<file path="config.mk">
export PLATFORM = ihp-sg13g2
export DESIGN_NAME = instr_fetch_unit
export DESIGN_NICKNAME = d
export VERILOG_FILES = /design/src/rtl/instr_fetch_unit.sv
export SDC_FILE = /design/constraint.sdc
export NUM_CORES = 1
export LEC_CHECK = 0
export BUFFER_PORTS_ARGS = -buffer_cell sg13g2_buf_2
export CAP_MARGIN = 5
export CORE_AREA = 20 20 112 115
export DETAILED_ROUTE_END_ITERATION = 8
export DIE_AREA = 0 0 132 135
export PLACE_DENSITY = 0.6
export SYNTH_ARGS = -nofsm -noshare
export SYNTH_HDL_FRONTEND = slang
export SYNTH_SLANG_ARGS = --single-unit
export TNS_END_PERCENT = 10
</file>
<file path="constraint.sdc">
create_clock -name clk -period 1.3 [get_ports clk]
set_clock_uncertainty 0.1 [all_clocks]
set_input_delay 0.13 -clock clk [delete_from_list [all_inputs] [get_ports clk]]
set_output_delay 0.13 -clock clk [all_outputs]
set_load 0.05 [all_outputs]
</file>
<file path="src/rtl/instr_fetch_unit.sv">
// Instruction fetch stage: owns the PC, reads a synchronous instruction memory
// and hands instructions to the decoder over a valid/ready handshake.
//
// state   | meaning
// --------+-----------------------------------------------------------------
// FETCH   | issue a read for pc (imem_en/imem_addr registered this edge)
// WAIT    | read data on imem_rdata; capture it into the instruction register
// HOLD    | instruction presented to the decoder, waiting for instr_ready
// HALTED  | HALT consumed; idle until a redirect or reset
module instr_fetch_unit #(
  parameter int unsigned           ADDR_WIDTH  = 5,
  parameter int unsigned           INSTR_WIDTH = 16,
  parameter logic [ADDR_WIDTH-1:0] RESET_PC    = '0,
  parameter logic [3:0]            HALT_OPCODE = 4'b1111
) (
  input  logic                   clk,
  input  logic                   reset,
  output logic                   imem_en,
  output logic [ADDR_WIDTH-1:0]  imem_addr,
  input  logic [INSTR_WIDTH-1:0] imem_rdata,
  output logic [INSTR_WIDTH-1:0] instruction,
  output logic [ADDR_WIDTH-1:0]  instr_pc,
  output logic                   instr_valid,
  input  logic                   instr_ready,
  input  logic                   redirect,
  input  logic [ADDR_WIDTH-1:0]  redirect_target,
  output logic                   halted
);

  typedef enum logic [1:0] {
    S_FETCH  = 2'd0,
    S_WAIT   = 2'd1,
    S_HOLD   = 2'd2,
    S_HALTED = 2'd3
  } state_e;

  state_e                   state_q;
  logic [ADDR_WIDTH-1:0]    pc_q;
  logic [ADDR_WIDTH-1:0]    pc_d;
  logic [INSTR_WIDTH-1:0]   instr_q;
  logic [ADDR_WIDTH-1:0]    instr_pc_q;
  logic                     instr_valid_q;
  logic                     halt_pend_q;
  logic                     halted_q;
  logic                     imem_en_q;
  logic [ADDR_WIDTH-1:0]    imem_addr_q;
  logic                     handshake;
  logic                     is_halt;

  assign pc_d      = pc_q + ADDR_WIDTH'(1);
  assign handshake = instr_valid_q & instr_ready;
  assign is_halt   = (imem_rdata[INSTR_WIDTH-1 -: 4] == HALT_OPCODE);

  always_ff @(posedge clk) begin
    if (reset) begin
      state_q       <= S_FETCH;
      pc_q          <= RESET_PC;
      instr_q       <= '0;
      instr_pc_q    <= '0;
      instr_valid_q <= 1'b0;
      halt_pend_q   <= 1'b0;
      halted_q      <= 1'b0;
      imem_en_q     <= 1'b0;
      imem_addr_q   <= '0;
    end else if (redirect) begin
      // A handshake in this cycle still completes; only the next PC changes.
      state_q       <= S_FETCH;
      pc_q          <= redirect_target;
      instr_valid_q <= 1'b0;
      halt_pend_q   <= 1'b0;
      halted_q      <= 1'b0;
      imem_en_q     <= 1'b0;
    end else begin
      case (state_q)
        S_FETCH: begin
          imem_en_q   <= 1'b1;
          imem_addr_q <= pc_q;
          state_q     <= S_WAIT;
        end
        S_WAIT: begin
          instr_q       <= imem_rdata;
          instr_pc_q    <= pc_q;
          pc_q          <= pc_d;
          instr_valid_q <= 1'b1;
          imem_en_q     <= 1'b0;
          halt_pend_q   <= is_halt;
          state_q       <= S_HOLD;
        end
        S_HOLD: begin
          if (handshake) begin
            instr_valid_q <= 1'b0;
            if (halt_pend_q) begin
              halted_q  <= 1'b1;
              imem_en_q <= 1'b0;
              state_q   <= S_HALTED;
            end else begin
              imem_en_q   <= 1'b1;
              imem_addr_q <= pc_q;
              state_q     <= S_WAIT;
            end
          end
        end
        S_HALTED: begin
          imem_en_q     <= 1'b0;
          instr_valid_q <= 1'b0;
        end
        default: state_q <= S_FETCH;
      endcase
    end
  end

  assign imem_en     = imem_en_q;
  assign imem_addr   = imem_addr_q;
  assign instruction = instr_q;
  assign instr_pc    = instr_pc_q;
  assign instr_valid = instr_valid_q;
  assign halted      = halted_q;

endmodule

</file>
== After elaboration in Yosys (flattened, before gate mapping) ==
Cells that the tools add are included.

* Bits in registers: 37
* Input bits: 25
* Word-level logic and storage cells: 43

* $add $sub $neg: 1
* Equal/unequal tests: 6
* Mux-type cells: 13
* Bitwise operators: 2
* Reductions and logical operators: 12

{| class="wikitable"
|+ Operators by type and width
! cell !! count
|-
| two-way mux 5 bit || 4
|-
| one-hot mux 5 bit (2 select lines) || 1
|-
| one-hot mux 1 bit (3 select lines) || 2
|-
| one-hot mux 2 bit (3 select lines) || 1
|-
| AND reduction 2 bit || 3
|-
| nonzero test 3 bit || 2
|-
| adder 5 x 1 -> 5 bit (second input constant) || 1
|-
| equality test 2 bit (second input constant) || 2
|-
| equality test 4 bit (second input constant) || 1
|-
| two-way mux 2 bit || 2
|-
| inequality test 2 bit (second input constant) || 2
|-
| AND reduction 4 bit || 1
|-
| nonzero test 2 bit || 2
|-
| OR reduction 2 bit || 2
|-
| two-way mux 1 bit || 3
|-
| AND reduction 3 bit || 1
|-
| equality test 2 x 1 -> 1 bit (second input constant) || 1
|-
| zero test 2 bit || 1
|-
| bitwise AND 1 bit || 1
|-
| NOT 1 bit || 1
|}

== Longest topological paths before layout ==
Gate-level depths: netlist of the first run.

* Depth in word-level cells: 3
* Mapped depth: 6
* Depth with buffers taken out: 4

== Least setup slack after synthesis of the first run ==
No wires, ideal clock.

* Path type: reg2reg
* Start: register instr_valid_q (netlist: instr_valid)
* End: register imem_addr_q[0] (netlist: imem_addr[0])
* Setup time: 0.126 ns
* Data arrival time: 0.830 ns
* Setup slack: 0.244 ns
* Stages on the path, launching flop included: 5
* Clock period less this slack: 1.056 ns
* Cells stage by stage: dfrbpq_1 > nand3b_1 > a21oi_2 > nand2b_1 > a21oi_1

* Word-level cells in the longest chain between the ends: 3

{| class="wikitable"
|+ RTL lines
! item !! RTL line !! source
|-
| start: declaration || 42 || <nowiki>logic instr_valid_q;</nowiki>
|-
| start signal: assignment || 60 || <nowiki>instr_valid_q <= 1'b0;</nowiki>
|-
| start signal: assignment || 69 || <nowiki>instr_valid_q <= 1'b0;</nowiki>
|-
| start signal: assignment || 84 || <nowiki>instr_valid_q <= 1'b1;</nowiki>
|-
| bitwise AND 1 bit || 51 || <nowiki>assign handshake = instr_valid_q & instr_ready;</nowiki>
|-
| inequality test 2 bit (no source line) || - ||
|-
| AND reduction 4 bit (no source line) || - ||
|-
| end signal: assignment || 77 || <nowiki>imem_addr_q <= pc_q;</nowiki>
|-
| end signal: assignment || 98 || <nowiki>imem_addr_q <= pc_q;</nowiki>
|-
| end: declaration || 46 || <nowiki>logic [ADDR_WIDTH-1:0] imem_addr_q;</nowiki>
|}

Every way passes these cells.
A chain may end at the register's enable or synchronous reset.

== Final worst setup path of the first run ==
* Start: register state_q[1]
* End: register instr_q[3] (netlist: instruction[3])

* Word-level cells in the longest chain between the ends: 2

{| class="wikitable"
|+ RTL lines
! item !! RTL line !! source
|-
| start: declaration || 37 || <nowiki>state_e state_q;</nowiki>
|-
| start signal: assignment || 56 || <nowiki>state_q <= S_FETCH;</nowiki>
|-
| start signal: assignment || 67 || <nowiki>state_q <= S_FETCH;</nowiki>
|-
| start signal: assignment || 78 || <nowiki>state_q <= S_WAIT;</nowiki>
|-
| equality test 2 x 1 -> 1 bit || 74 || <nowiki>case (state_q)</nowiki>
|-
| AND reduction 2 bit (no source line) || - ||
|-
| end signal: assignment || 81 || <nowiki>instr_q <= imem_rdata;</nowiki>
|-
| end: declaration || 40 || <nowiki>logic [INSTR_WIDTH-1:0] instr_q;</nowiki>
|}

Every way passes these cells.

==> flow_summary.json, run 1 <==
{
  "outcome": "finished, final reports clean",
  "floorplan.initialDensity": 0.374,
  "finalSetupViolations": 0,
  "numPortBuffers": 53,
  "fp-row-count": 24,
  "comb_power_share": 0.097,
  "syn_std_cell_area_um2": 3110,
  "first_global_vias": 1535,
  "final_common_cell": "buf_2",
  "min_path_cells": 3,
  "layout.nets": 326,
  "timing_hold_violations_final": 0,
  "clock-sinks": 37,
  "ys_ff_latch": 37,
  "drt-pass1-iter-count": 4,
  "insertion_delay_ns": 0.23,
  "leading_post_synthesis_cells_by_cell_area": "dfrbpq_1 58%, nand2_1 12%, a21oi_1 9.6%",
  "power.leakage_nw": 274,
  "intPower_mw": 1.95,
  "cts-root-buf": "buf_4",
  "ys_types": 27,
  "layout-drive-gt1-share": 0.228,
  "min_period_ns": 1.18,
  "power.clock.fraction": 0.221,
  "n_antenna_cell": 0,
  "placed_area_um2": 3790,
  "yosys.area_share.simple": 0.219,
  "postCtsHoldBufs": 20,
  "cts.path.max_buffers": 2,
  "synth_top_area_share": 0.583,
  "max_clock_freq_ghz": 0.850,
  "grt_pass1_wl_um": 9910,
  "grt_setup_unrepaired": "no",
  "die_x_um": 132,
  "postSynthCellCount": 177,
  "cpPeakStageDelay_ns": 0.25,
  "flow.area_growth_from_synthesis_pct": 37.6,
  "place.gp.congestion": 0.511,
  "syn_avg_cell_area_um2": 17.6,
  "final-max-slew-violation-count": 0,
  "fin_setup_tns_ns": 0,
  "synthXorXnorAreaFrac": 0.0233,
  "wl_um": 6360,
  "clk_pin_slew_ns": 0.04,
  "post-cts-setup-buffers": 0,
  "crit_chain": "nand2b_1 -> nor2_2 -> buf_1 -> nand2_1 -> a21oi_1",
  "synth-compound-area-share": 0.116,
  "hold_path_startpoint": "redirect",
  "timing.critical_path.arrival_ns": 1.17,
  "synthDominantAreaCellType": "dfrbpq_1",
  "synth-warning-count": 1,
  "reg2reg_setup_slack_ns": 0.12,
  "detailed_place_hpwl_um": 4790,
  "min_delay_worst_endpoint": "pc_q[1]",
  "dominant_combinational_cell_family_by_area_after_synthesis": "simple AND/OR/NAND/NOR gates",
  "tapCellCount": 0,
  "postRouteAntennaNets": 0,
  "cts_resized": 0,
  "max_fanout_violation_count": 0,
  "criticalPathCategory": "reg2reg",
  "switching_share": 0.172,
  "drt_iter0_drc": 56,
  "avgRoutedWirePerCell_um": 21.1,
  "dieHeight_um": 135,
  "most-common-layout-cells": "54 x buf_2, 53 x nand2_1, 37 x dfrbpq_1, 37 x tiehi, 33 x a21oi_1",
  "switching_power_uw": 403,
  "gr-usage-all-layers": 0.0521,
  "hold_path_class": "in2reg",
  "total_clock_buffers_created_by_cts": 9,
  "clock_tree_from_tritoncts": "done",
  "globalRouteOverflowTotal": 0,
  "cp-end-kind": "register",
  "placeableCoreArea_um2": 8320,
  "post-route-cell-area_um2": 4280,
  "worst_slew_margin_relative_to_its_limit": 0.928,
  "worstReg2RegStart": "state_q[1]",
  "fp.dieArea_um2": 17800,
  "seq_area_frac_synth": 0.583,
  "worstMarginPinSlew_ns": 0.181,
  "sequentialPowerShare": 0.682,
  "avgViaCountPerCell": 4.75,
  "cts_max_level": 3,
  "vias": 1435,
  "maxCapViolCount": 0,
  "utilization": 0.514,
  "worst-path-max-fanout": 8,
  "layout_worst_path_cycle_share": 0.905,
  "max-vdd-ir-drop_mv": 6.16,
  "powerDensity_nw_per_um2": 550,
  "muxShareOfSynthArea": 0,
  "boundaryPins": 54,
  "reg2regPathDepth": 5,
  "required_time_at_the_worst_slack_endpoint_ns": 1.30,
  "worstSetupStartpointType": "register",
  "ys.flop_type": "dfrbpq_1",
  "grt_start_max_net_pins": 9,
  "antenna_found_initial": 0,
  "route.detailed.drc": 0,
  "cpMaxStageDelayCell": "dfrbpq_1",
  "critical_path.reg2reg.endpoint": "instruction[3]"
}
==> cell usage after synthesis, types with 3 or more instances <==
cell type and number:
nand2_1 53, dfrbpq_1 37, a21oi_1 33, nand2b_1 6
o21ai_1 5, buf_1 4, buf_8 4, and2_1 3
buf_4 3, nor3_1 3, xor2_1 3
==> routing by layer <==
layer	GRT usage	up-vias	routed length (um)
Metal1	-	830	-
Metal2	0.147	599	3800
Metal3	0.0722	6	2520
Metal4	0	0	40
Metal5	0	-	0
==> flip-flops by register name, indices dropped and copies added (netlist names) <==
register and flops:
instruction 16, imem_addr 5, instr_pc 5, pc_q 5, state_q 2, halt_pend_q 1, halted 1, imem_en 1
instr_valid 1
==> cell families after synthesis <==
| group | count (synthesis) |
|---|---|
| AOI/OAI and AO/OA | 39 |
| xor gates and xnor gates | 5 |
| buffers and inverters | 13 |
| DFF | 37 |
| other | 1 |
| and+or+nand+nor | 82 |
==> final cells by class <==
cell class,count,area (um^2)
flip-flops and latches,37,1810
fillers,490,4040
inverters,2,10.9
tie cells,37,269
multi-input cells,126,1110
clock buffers,9,131
clock inverters,3,16.3
repair buffers,88,927
==> worst max path at each step <==
| stage | start | endpoint | slack, ns | cells after the start |
|---|---|---|---|---|
| after CTS | state_q[1] | instruction[3] | 0.13 | 5 |
| final | state_q[1] | instruction[3] | 0.12 | 5 |
| after global routing | state_q[1] | instruction[7] | 0.03 | 5 |
| after floorplan | instr_valid | imem_addr[0] | 0.24 | 4 |
| after detailed placement | state_q[1] | instruction[3] | 0.14 | 5 |
| after global placement | state_q[0] | instruction[14] | 0.18 | 5 |
==> worst max-delay path, delay by kind of cell, from the launching register on <==
| kind | cells | cell delay (ns) |
|---|---|---|
| DFF | 1 | 0.25 |
| buffers and inverters | 1 | 0.22 |
| and+or+nand+nor | 3 | 0.42 |
| AOI/OAI and AO/OA | 1 | 0.07 |
==> through the flow <==
stage	total power [mW]	cells	hold slack (ns)	worst slack, ns
final	2.35	302	0.0248	0.124
after global routing	2.44	302	0.0271	0.0252
after CTS	2.37	301	0.000243	0.129
after detailed placement	1.81	269	0.183	0.144
after global placement	1.81	269	0.181	0.184
after floorplan	1.75	213	0.136	0.244
==> power groups by stage <==
stage	sequential (mW)	clock (mW)	combinational, mW
after CTS	1.60	0.543	0.226
after detailed placement	1.62	0	0.189
final	1.60	0.519	0.228
after global placement	1.62	0	0.189
after global routing	1.61	0.588	0.249
after floorplan	1.66	0	0.0926
No activity file was read; power rests on OpenSTA's default activity.
==> run 2: changes to the inputs <==
Settings changed: CORE_AREA 20 20 112 115 to 20 20 99 102, DIE_AREA 0 0 132 135 to 0 0 119 122, GPL_TIMING_DRIVEN set to 0, PLACE_DENSITY 0.6 to 0.78.
==> flow_summary.json, run 2 (synthesized netlist as in run 1, its figures left out) <==
{
  "outcome": "finished with violations",
  "failed_checks": "negative hold slack",
  "max-vdd-ir-drop_mv": 4.75,
  "vias": 1533,
  "hold-worst-slack_ns": -0.000239,
  "total_clock_buffers_created_by_cts": 9,
  "fp-row-count": 20,
  "floorplan.initialDensity": 0.523,
  "numPortBuffers": 52,
  "power.clock.fraction": 0.216,
  "seqCellArea_um2": 1810,
  "hold_path_class": "in2reg",
  "fin_setup_tns_ns": 0,
  "final-max-slew-violation-count": 0,
  "max_fanout_violation_count": 0,
  "max_clock_freq_ghz": 0.812,
  "placeableCoreArea_um2": 5950,
  "timing.critical_path.arrival_ns": 1.22,
  "first_global_vias": 1528,
  "worst-path-max-fanout": 8,
  "utilization": 0.733,
  "multiInputGateArea_um2": 1110,
  "worst_slew_margin_relative_to_its_limit": 0.927,
  "power.leakage_nw": 129,
  "drt-metal2-wl_um": 3780,
  "switching_share": 0.170,
  "crit_chain": "buf_8 -> buf_2 -> nand2b_1 -> nor2_2 -> buf_8 -> buf_2 -> nand2_1 -> a21oi_1",
  "gr-usage-all-layers": 0.0659,
  "route.detailed.drc": 0,
  "drt-pass1-iter-count": 6,
  "avgViaCountPerCell": 4.99,
  "final_common_cell": "buf_2",
  "boundaryPins": 54,
  "largest_reg_flops": 16,
  "required_time_at_the_worst_slack_endpoint_ns": 1.29,
  "powerDensity_nw_per_um2": 541,
  "most-common-layout-cells": "56 x buf_2, 53 x nand2_1, 37 x dfrbpq_1, 37 x tiehi, 33 x a21oi_1",
  "worstSetupStartpointType": "register",
  "clock-sinks": 37,
  "layout.nets": 331,
  "cts.path.max_buffers": 2,
  "layout.filler_cells": 273,
  "intPower_mw": 1.96,
  "postRouteAntennaNets": 0,
  "place_inst": 276,
  "cts_max_level": 3,
  "finalSetupViolations": 0,
  "maxCapViolCount": 0,
  "placed_area_um2": 3920,
  "switching_power_uw": 402,
  "clock_tree_from_tritoncts": "done",
  "layout-drive-gt1-share": 0.254,
  "min_period_ns": 1.23,
  "cp-end-kind": "register",
  "power.total_mw": 2.36,
  "globalRouteOverflowTotal": 0,
  "worstMarginPinSlew_ns": 0.183,
  "n_antenna_cell": 0,
  "detailroute.wirelength.metal4_um": 79,
  "clk_pin_slew_ns": 0.04,
  "cpPeakStageDelay_ns": 0.19,
  "die_x_um": 119,
  "post-route-cell-area_um2": 4360,
  "sequentialPowerShare": 0.680,
  "layout_worst_path_cycle_share": 0.947,
  "comb_power_share": 0.104,
  "place.gp.congestion": 0.502,
  "cpMaxStageDelayCell": "dfrbpq_1",
  "avgRoutedWirePerCell_um": 21.5,
  "dieHeight_um": 122,
  "flow.area_growth_from_synthesis_pct": 40.2,
  "final_cell_count_no_fill": 307,
  "timing_hold_violations_final": 1,
  "cts-root-buf": "buf_4",
  "drt_iter0_drc": 81,
  "wl_metal3_um": 2750,
  "wl_um": 6610,
  "criticalPathCategory": "reg2reg",
  "insertion_delay_ns": 0.22,
  "timing.final.ws_setup_ns": 0.0691,
  "grt_start_max_net_pins": 9,
  "fp.dieArea_um2": 14500,
  "detailed_place_hpwl_um": 5100,
  "tapCellCount": 0,
  "post_placement_setup_slack_ns": -0.0610,
  "grt_pass1_wl_um": 10100,
  "antenna_found_initial": 0
}
## run 2: cell count changes in the layout (fill, tap and decap cells not counted), sizes merged
cell,delta
buf,+10
dlygate4sd3,-5
## run 2: layout make-up
type / count / area share
plain buffers: 11 / 0.0383
flip-flops and latches: 37 / 0.416
inverters: 2 / 0.00250
repair buffers: 82 / 0.193
multi-input cells: 126 / 0.255
clock inverters: 3 / 0.00375
tie cells: 37 / 0.0616
clock buffers: 9 / 0.0300
## run 2: timing repair
| item | CTS | global route |
|---|---|---|
| endpoints found under the setup margin | 17 | 20 |
| endpoints found under the hold margin | 16 | 0 |
| resized for setup | 2 | 1 |
| cloned | 0 | 0 |
| setup buffers | 2 | 1 |
| pin swaps | 1 | 1 |
| hold buffers | 16 | 0 |
## run 2: path summary, 6_finish.rpt
path,startpoint,to,slack [ns],depth (start not counted)
max,state_q[0],instruction[2],0.07,8
min,imem_rdata[9],instruction[9],-0.0002,3
max reg2reg,state_q[0],instruction[2],0.07,8
min reg2reg,instruction[11],instruction[11],0.20,2
## run 2: metal layers
metal,global-route usage,share of wire
Metal2,0.184,0.57
Metal4,0,0.012
Metal5,0,0
Metal3,0.0933,0.42
## run 2: power by group through the flow
| stage | Clock [mW] | Combinational (mW) | Sequential [mW] |
|---|---|---|---|
| finish | 0.510 | 0.244 | 1.60 |
| global route | 0.571 | 0.265 | 1.60 |
| CTS | 0.526 | 0.241 | 1.60 |
| detailed placement | 0 | 0.208 | 1.62 |
| global placement | 0 | 0.198 | 1.62 |
| floorplan | 0 | 0.0926 | 1.66 |
## run 2: critical path: cells and delay by family, from the launching register on
family                 cells  cell delay (ns)
DFF                        1             0.19
buffers and inverters      4             0.41
AOI/OAI and AO/OA          1             0.07
and+or+nand+nor            3             0.32
==> run 3: changes to the inputs <==
Settings changed: ABC_AREA set to 1, CTS_CLUSTER_DIAMETER set to 120.
==> flow_summary.json, run 3 <==
{
  "placeableCoreArea_um2": 5950,
  "insertion_delay_ns": 0.22,
  "maxCapViolCount": 0,
  "max_clock_freq_ghz": 0.847,
  "grt_setup_unrepaired": "no",
  "reg2reg_setup_slack_ns": 0.12,
  "most-common-layout-cells": "55 x buf_2, 37 x tiehi, 36 x dfrbpq_1",
  "flow.area_growth_from_synthesis_pct": 40.0,
  "die_x_um": 119,
  "synth_top_cells_by_count": "37 x dfrbpq_1, 29 x a21oi_1, 27 x inv_1, 24 x o21ai_1, 14 x nor2_1",
  "fp-row-count": 20,
  "antenna_found_initial": 0,
  "globalRouteOverflowTotal": 0,
  "synth_top_area_share": 0.580,
  "final_common_cell": "buf_2",
  "synth_most_common_cell": "dfrbpq_1",
  "largest_reg_flops": 16,
  "worstReg2RegStart": "state_q[0]",
  "clk_pin_slew_ns": 0.04,
  "post_placement_setup_slack_ns": -0.294,
  "cts_max_level": 3,
  "numPortBuffers": 52,
  "place_inst": 278,
  "final_cell_count_no_fill": 307,
  "max_fanout_violation_count": 0,
  "synth-warning-count": 1,
  "max-vdd-ir-drop_mv": 6.66,
  "route.detailed.drc": 0,
  "power.leakage_nw": 132,
  "synthDominantAreaCellType": "dfrbpq_1",
  "grt_pass1_wl_um": 10100,
  "avgRoutedWirePerCell_um": 20.6,
  "worst_slew_margin_relative_to_its_limit": 0.920,
  "vias": 1532,
  "outcome": "finished, final reports clean",
  "timing_hold_violations_final": 0,
  "boundaryPins": 54,
  "total_clock_buffers_created_by_cts": 9,
  "worstSetupStartpointType": "register",
  "floorplan.initialDensity": 0.525,
  "leading_post_synthesis_cells_by_cell_area": "dfrbpq_1 58%, a21oi_1 8.4%, o21ai_1 7.0%",
  "drt_iter0_drc": 74,
  "n_antenna_cell": 0,
  "clock-sinks": 37,
  "hold_path_startpoint": "redirect_target[2]",
  "cts-root-buf": "buf_4",
  "timing.critical_path.arrival_ns": 1.17,
  "first_global_vias": 1620,
  "postRouteAntennaNets": 0,
  "ys.flop_type": "dfrbpq_1",
  "seq_area_frac_synth": 0.580,
  "syn_std_cell_area_um2": 3130,
  "fp.dieArea_um2": 14500,
  "min_period_ns": 1.18,
  "utilization": 0.735,
  "postSynthCellCount": 181,
  "drt-pass1-iter-count": 4,
  "layout-drive-gt1-share": 0.267,
  "seqCellArea_um2": 1810,
  "min_path_cells": 3,
  "min_delay_worst_endpoint": "pc_q[2]",
  "required_time_at_the_worst_slack_endpoint_ns": 1.29,
  "place.gp.congestion": 0.504,
  "dieHeight_um": 122,
  "detailed_place_hpwl_um": 4990,
  "critical_path.reg2reg.endpoint": "instruction[5]",
  "final-max-slew-violation-count": 0,
  "worstMarginPinSlew_ns": 0.200,
  "clock_tree_from_tritoncts": "done",
  "layout.filler_cells": 273,
  "cts.path.max_buffers": 2,
  "gr-usage-all-layers": 0.0647,
  "worst-path-max-fanout": 8,
  "syn_avg_cell_area_um2": 17.3,
  "powerDensity_nw_per_um2": 561,
  "ys_ff_latch": 37,
  "avgViaCountPerCell": 4.99,
  "multiInputGateArea_um2": 934,
  "tapCellCount": 0,
  "timing.final.ws_setup_ns": 0.120,
  "reg2regPathDepth": 10,
  "ys_types": 22,
  "criticalPathCategory": "reg2reg",
  "hold_path_class": "in2reg",
  "layout.nets": 331,
  "cp-end-kind": "register",
  "finalSetupViolations": 0,
  "power.total_mw": 2.46,
  "layout_worst_path_cycle_share": 0.908,
  "grt_start_max_net_pins": 9,
  "wl_um": 6320
}
## run 3: changes by cell type after synthesis, moves of 3 or more
cell / before / now
nand3_1: 1 / 6
o21ai_1: 5 / 24
nor3_1: 3 / 6
nor2_1: 1 / 14
inv_1: 2 / 27
buf_1: 4 / 1
nand2b_1: 6 / 0
and2_1: 3 / 0
a22oi_1: 0 / 4
a21oi_1: 33 / 29
nand2_1: 53 / 13
xor2_1: 3 / 0
## run 3: worst max-delay path by stage
stage / slack (ns) / end / start
detailed placement: -0.29 / instruction[5] / state_q[0]
global placement: 0.26 / pc_q[0] / state_q[0]
floorplan: 0.23 / imem_addr[0] / instr_valid
CTS: 0.02 / instr_pc[1] / state_q[0]
finish: 0.12 / instruction[5] / state_q[0]
global route: 0.05 / instruction[5] / state_q[0]
## run 3: where the power goes
group          switching [mW]  internal, mW
combinational           0.186         0.126
sequential             0.0239          1.61
clock                   0.247         0.260
## run 3: cells by family (layout without fill, tap and decap cells)
kind of cell,Yosys count,count (layout),share of synthesized area
buffers and inverters,38,128,0.119
AOI/OAI and AO/OA,59,59,0.177
DFF,37,37,0.580
other,1,37,0.00232
and+or+nand+nor,46,46,0.122
## run 3: final cells by class
class / count / area share
flip-flops and latches: 37 / 0.415
multi-input cells: 105 / 0.214
repair buffers: 78 / 0.192
tie cells: 37 / 0.0614
plain buffers: 9 / 0.0473
inverters: 29 / 0.0377
clock buffers: 9 / 0.0299
clock inverters: 3 / 0.00373
## run 3: what timing repair did
action / CTS / global route
hold endpoints to repair: 17 / 0
gates resized for setup: 6 / 4
hold buffers: 16 / 0
endpoints found under the setup margin: 22 / 15
pin swaps: 2 / 0
setup buffers: 1 / 0
## run 3: per-stage QoR
step                setup TNS [ns]  hold slack (ns)  area [um^2]
global placement                 0            0.183         3860
finish                           0           0.0412         4380
detailed placement           -4.62            0.197         3920
floorplan                        0            0.129         3390
global route                     0           0.0386         4380
CTS                              0           0.0279         4360
## run 3: worst max-delay path, stage by stage (launching register included)
cell      delay (ns)
dfrbpq_2        0.21
inv_4           0.03
nor2_2          0.07
inv_2           0.05
nor2_2          0.06
buf_8           0.09
buf_8           0.09
buf_16          0.07
buf_4           0.10
o21ai_1         0.10
a21oi_2         0.07
## run 3: metal layers
layer | vias to the layer above | track usage | wire [um]
Metal4 | 6 | 0 | 97
Metal1 | 843 | - | -
Metal2 | 657 | 0.177 | 3620
Metal3 | 26 | 0.0940 | 2560
Metal5 | - | 0 | 43
